`src/rtl/imm_encoder_loader.sv`:
```
// Immediate encoder and program loader: packs RV32I fields plus a range-checked
// immediate into instruction words and streams them to consecutive word addresses.
module imm_encoder_loader #(
    parameter logic [31:0] BASE_ADDR = 32'h0000_0000,
    parameter int          LEN_W     = 16
) (
    input  logic             clk,
    input  logic             reset,
    input  logic             start,
    input  logic [LEN_W-1:0] len,
    input  logic             in_valid,
    output logic             in_ready,
    input  logic [2:0]       ImmSrc,
    input  logic [31:0]      imm,
    input  logic [6:0]       opcode,
    input  logic [4:0]       rd,
    input  logic [4:0]       rs1,
    input  logic [4:0]       rs2,
    input  logic [2:0]       funct3,
    input  logic [6:0]       funct7,
    output logic             out_valid,
    input  logic             out_ready,
    output logic [31:0]      out_addr,
    output logic [31:0]      out_data,
    output logic             busy,
    output logic             done,
    output logic             err,
    output logic [LEN_W-1:0] err_cnt
);

    typedef enum logic [1:0] {S_IDLE, S_LOAD, S_DONE} state_t;

    state_t           state;
    logic [LEN_W-1:0] len_q;
    logic [LEN_W-1:0] cnt;
    logic [31:0]      addr_q;
    logic [31:0]      addr_nxt;
    logic [31:0]      word;
    logic             imm_ok;
    logic             in_fire;
    logic             out_fire;

    // Signed range checks reduce to "upper bits are a pure sign extension".
    always_comb begin
        word   = '0;
        imm_ok = 1'b1;
        case (ImmSrc)
            3'b000: begin
                word   = {imm[11:0], rs1, funct3, rd, opcode};
                imm_ok = (&imm[31:11]) | ~(|imm[31:11]);
            end
            3'b001: begin
                word   = {imm[11:5], rs2, rs1, funct3, imm[4:0], opcode};
                imm_ok = (&imm[31:11]) | ~(|imm[31:11]);
            end
            3'b010: begin
                word   = {imm[12], imm[10:5], rs2, rs1, funct3, imm[4:1], imm[11], opcode};
                imm_ok = ((&imm[31:12]) | ~(|imm[31:12])) & ~imm[0];
            end
            3'b011: begin
                word   = {imm[31:12], rd, opcode};
                imm_ok = ~(|imm[11:0]);
            end
            3'b100: begin
                word   = {imm[20], imm[10:1], imm[11], imm[19:12], rd, opcode};
                imm_ok = ((&imm[31:20]) | ~(|imm[31:20])) & ~imm[0];
            end
            default: begin
                word   = {funct7, rs2, rs1, funct3, rd, opcode};
                imm_ok = 1'b1;
            end
        endcase
    end

    assign busy     = (state == S_LOAD);
    assign done     = (state == S_DONE);
    assign in_ready = busy && (cnt < len_q) && (!out_valid || out_ready);
    assign in_fire  = in_valid && in_ready;
    assign out_fire = out_valid && out_ready;
    // A word loaded in the same cycle the previous one drains lands at the next slot.
    assign addr_nxt = addr_q + (out_fire ? 32'd4 : 32'd0);

    always_ff @(posedge clk or posedge reset) begin
        if (reset) begin
            state     <= S_IDLE;
            len_q     <= '0;
            cnt       <= '0;
            addr_q    <= BASE_ADDR;
            out_valid <= 1'b0;
            out_addr  <= BASE_ADDR;
            out_data  <= '0;
            err       <= 1'b0;
            err_cnt   <= '0;
        end else begin
            addr_q <= addr_nxt;
            if (in_fire) begin
                cnt <= cnt + LEN_W'(1);
                if (!imm_ok) begin
                    err <= 1'b1;
                    if (err_cnt != '1)
                        err_cnt <= err_cnt + LEN_W'(1);
                    if (out_fire)
                        out_valid <= 1'b0;
                end else begin
                    out_valid <= 1'b1;
                    out_data  <= word;
                    out_addr  <= addr_nxt;
                end
            end else if (out_fire) begin
                out_valid <= 1'b0;
            end

            case (state)
                S_IDLE, S_DONE: begin
                    if (start) begin
                        state   <= S_LOAD;
                        len_q   <= len;
                        cnt     <= '0;
                        err     <= 1'b0;
                        err_cnt <= '0;
                        addr_q  <= BASE_ADDR;
                    end
                end
                S_LOAD: begin
                    if (cnt == len_q && !out_valid)
                        state <= S_DONE;
                end
                default: state <= S_IDLE;
            endcase
        end
    end

endmodule

```
`config.mk`:
```
export PLATFORM = asap7
export DESIGN_NAME = imm_encoder_loader
export DESIGN_NICKNAME = d
export VERILOG_FILES = /design/src/rtl/imm_encoder_loader.sv
export SDC_FILE = /design/constraint.sdc
export NUM_CORES = 1
export LEC_CHECK = 0
export BUFFER_PORTS_ARGS = -buffer_cell BUFx2_ASAP7_75t_R
export CORE_MARGIN = 1.2
export CORE_UTILIZATION = 50
export CORNER = TC
export DETAILED_ROUTE_END_ITERATION = 8
export GPL_ROUTABILITY_DRIVEN = 0
export GPL_TIMING_DRIVEN = 0
export PLACE_DENSITY = 0.74
export SKIP_CTS_REPAIR_TIMING = 1
export SYNTH_ARGS = -nofsm -noshare
export SYNTH_HDL_FRONTEND = slang
export SYNTH_SLANG_ARGS = --single-unit
```
`constraint.sdc`:
```
# times in ps, capacitances in fF
create_clock -name clk -period 610 [get_ports clk]
set_input_delay 30.5 -clock clk [delete_from_list [all_inputs] [get_ports clk]]
set_output_delay 30.5 -clock clk [all_outputs]
set_load 0.5 [all_outputs]
```
==> flow_metrics.tcl <==
set metrics [dict create \
    outcome "complete, no violations" \
    track_usage_pct 9.618 \
    finalSetupViolCount 0 \
    floorplan.die.width_um 17.73 \
    grt_pass1_vias 8185 \
    synthesis.instances 832 \
    seq_power_share_pct 41.0 \
    async_reset_ff_share_pct 100.0 \
    internal-power_mw 0.5858 \
    p_leak_nw 114.9 \
    r2r_start "out_valid" \
    syn_to_final_growth_pct 29.91 \
    ir_worst_vdd_v 0.002374 \
    beginning_of_the_worst_hold_path "in_valid" \
    portion_of_total_power_attributed_to_combinational_logic_pct 29.7 \
    setup.worst_path.class "flop to flop" \
    grt_first_pass_wirelength_mm 4.013 \
    yosys_register_bits 144 \
    report.final.hold_viol_count 0 \
    cp_data_arrival_time_ps 536 \
    clk_root_buffer_cell "BUFx4" \
    slew_at_the_pin_closest_to_its_max_slew_limit_ps 102.3 \
    post-dp-hpwl_mm 1.932 \
    highest_routing_layer_actually_used "M5" \
    post_drt_wl_per_cell_um 1.866 \
    highest_count_cells_in_the_layout_ignoring_fill_and_taps "BUFx2 (310), DFFASRHQNx1 (144), TIEHIx1 (144)" \
    worst_hold_path.endpoint "cnt[5]" \
    timing.critical_path.to_type "flop" \
    worst_r2r_dst "out_addr[31]" \
    fin_setup_tns_ps 0 \
    worst_clock_skew_ps 5.807 \
    detailedRoute.firstPassIterationCount 3 \
    ios 173 \
    drv_slew 0 \
    p_total_mw 0.8631 \
    routed-wl-m3_mm 1.273 \
    viasPerCell 6.480 \
    detailroute.wirelength.m4_um 256 \
    vias 8981 \
    drive_above_1_share_pct 45.60 \
    numPortBuffers 169 \
    route.antenna.remaining_nets 0 \
    num-nets-final 1349 \
    n_antenna_cell 0 \
    top_cell_type_by_total_area_after_synthesis "DFFASRHQNx1" \
    clk_pin_slew_worst_paths_ps 16 \
    vertical_extent_of_the_die_um 17.73 \
    number_of_buffers_on_the_longest_clock_path 2 \
    yosysWarnings 1 \
    netSwitchingPower_mw 0.2771 \
    critical_path.startpoint_type "flop" \
    max_freq_ghz 2.113 \
    yosys_most_used_dff "DFFASRHQNx1" \
    post_synth_num_cell_types 35 \
    pin_count_of_the_biggest_net_entering_global_routing 61 \
    reg2reg_setup_slack_ps 137 \
    initial_utilization_pct 50.87 \
    drv_cap 0 \
    clock_tree_from_tritoncts "done" \
    worst_ep_required_time_ps 672 \
    min_path_type "input pin to flop" \
    drtIter0Drc 190 \
    power_switching_share_pct 32.11 \
    reg2reg_depth 9 \
    congestion_overflow_gr 0 \
    clkPwrFrac_pct 29.3 \
    post-route-min-period_ps 473.3 \
    post-synth-top-area-fraction_pct 46.44 \
    cts_made_buffers 17 \
    route.layer.m2.wl_um 972 \
    synth.avg_cell_area_sq_um 0.1413 \
    maxSlewHeadroom_pct 68.04 \
    worst_skew_pair.late_latency_ps 84 \
    final_common_cell "BUFx2" \
    post_route_drc_violation_count 0 \
    holdPathStages 4 \
    setup_repair_after_global_routing_missed_its_margin "false" \
    die_area_sq_um 314.4 \
    core_region_area_sq_um 231.1 \
    finalWirelength_mm 2.586 \
    synthTopCellsByArea "DFFASRHQNx1 (46%), AND2x2 (6.1%), AO21x1 (5.4%)" \
    netlist_area_sq_um 117.5 \
    cts_sinks 144 \
    pwr_density_nw_per_um2 5652 \
    critPathMaxFanout 9 \
    ctsHtreeMaxLevel 4 \
    final.period_utilization_pct 77.59 \
    hold_ws_ps 2.386 \
    filler_cell_count 1275 \
    row_count 56 \
    synth_seq_area_share_pct 46.44 \
]
-- power groups by stage --
stage	registers, mW	clock network (mW)	logic [mW]
after detailed placement	0.359	0	0.247
final	0.354	0.253	0.257
after floorplan	0.355	0	0.176
after global routing	0.358	0.264	0.271
after CTS	0.354	0.255	0.249
after global placement	0.361	0	0.243
-- logic make-up after synthesis --
| family | after synthesis | share of synthesized area (%) |
|---|---|---|
| AOI/OAI and AO/OA | 199 | 18.43 |
| xor gates and xnor gates | 41 | 5.594 |
| adders and majority gates | 3 | 0.3349 |
| and+or+nand+nor | 275 | 21.71 |
| other | 2 | 0.07442 |
| DFF | 144 | 46.44 |
| buffers and inverters | 168 | 7.418 |
-- synthesized netlist by cell type, drive strengths merged (3+ instances only) --
cell type / n
AND4: 10
AOI21: 17
AND2: 82
DFFASRHQN: 144
OR3: 26
AND3: 22
AO21: 72
OA21: 31
OR2: 28
XNOR2: 17
OR4: 25
BUF: 46
OR5: 13
MAJ: 3
OA222: 6
XOR2: 24
NOR3: 5
OA22: 7
OAI21: 17
NAND2: 42
AO32: 3
OA211: 36
AO22: 5
NOR2: 18
INV: 122
-- worst max-delay path by stage --
stage | start | to | slack (ps)
5_1_grt | out_valid | out_addr[31] | 125
6_report | out_valid | out_addr[31] | 137
2_1_floorplan | out_valid | out_addr[27] | 170
3_5_place_dp | out_valid | out_addr[31] | 141
4_1_cts | out_valid | out_addr[31] | 135
3_3_place_gp | reset | addr_q[11] | 62
-- flip-flops by register name, summed over array words and instances, names as in the netlist --
name and cells:
cnt 16, out_valid 1, out_data 32, out_addr 30, addr_q 30, err 1
state 2, err_cnt 16, len_q 16
-- worst max-delay path: stages (launching register included) --
cell	delay (ps)
DFFASRHQNx1	85
OR2x2	35
OR5x1	62
OR5x1	64
OR5x1	52
BUFx3	29
OR5x1	51
XOR2x2	37
AND2x2	20
AO21x1	16
-- metrics by stage --
stage               instances  area, sq um  worst slack [ps]  util, %
CTS                      1291        145.8             135.5    63.09
global route             1386        152.7             124.6    66.08
floorplan                 976        123.8             169.7        -
finish                   1386        152.7             136.7    66.08
detailed placement       1259        140.3             141.4    60.74
global placement         1257        139.4             61.53    60.34
-- final cells by class --
cell class                 count  area (sq um)  share of cell area [%]
sequential                   144         54.59                   35.75
multi-input combinational    518         54.15                   35.46
timing repair buffer         266         20.12                   13.18
tie                          146         6.386                   4.182
inverter                     122         5.380                   3.523
clock buffer                  19         3.514                   2.301
buffer                        46         3.383                   2.215
tap                          112         3.266                   2.139
clock inverter                13         1.910                   1.251
-- per-layer routing --
metal | vias to the layer above | GRT usage, %
M1 | 3500 | -
M2 | 4871 | 21.16
M3 | 504 | 19.25
M4 | 106 | 4.220
M5 | 0 | 2.553
M6 | 0 | 0
M7 | - | 0
(Power assumes the default switching activity.)
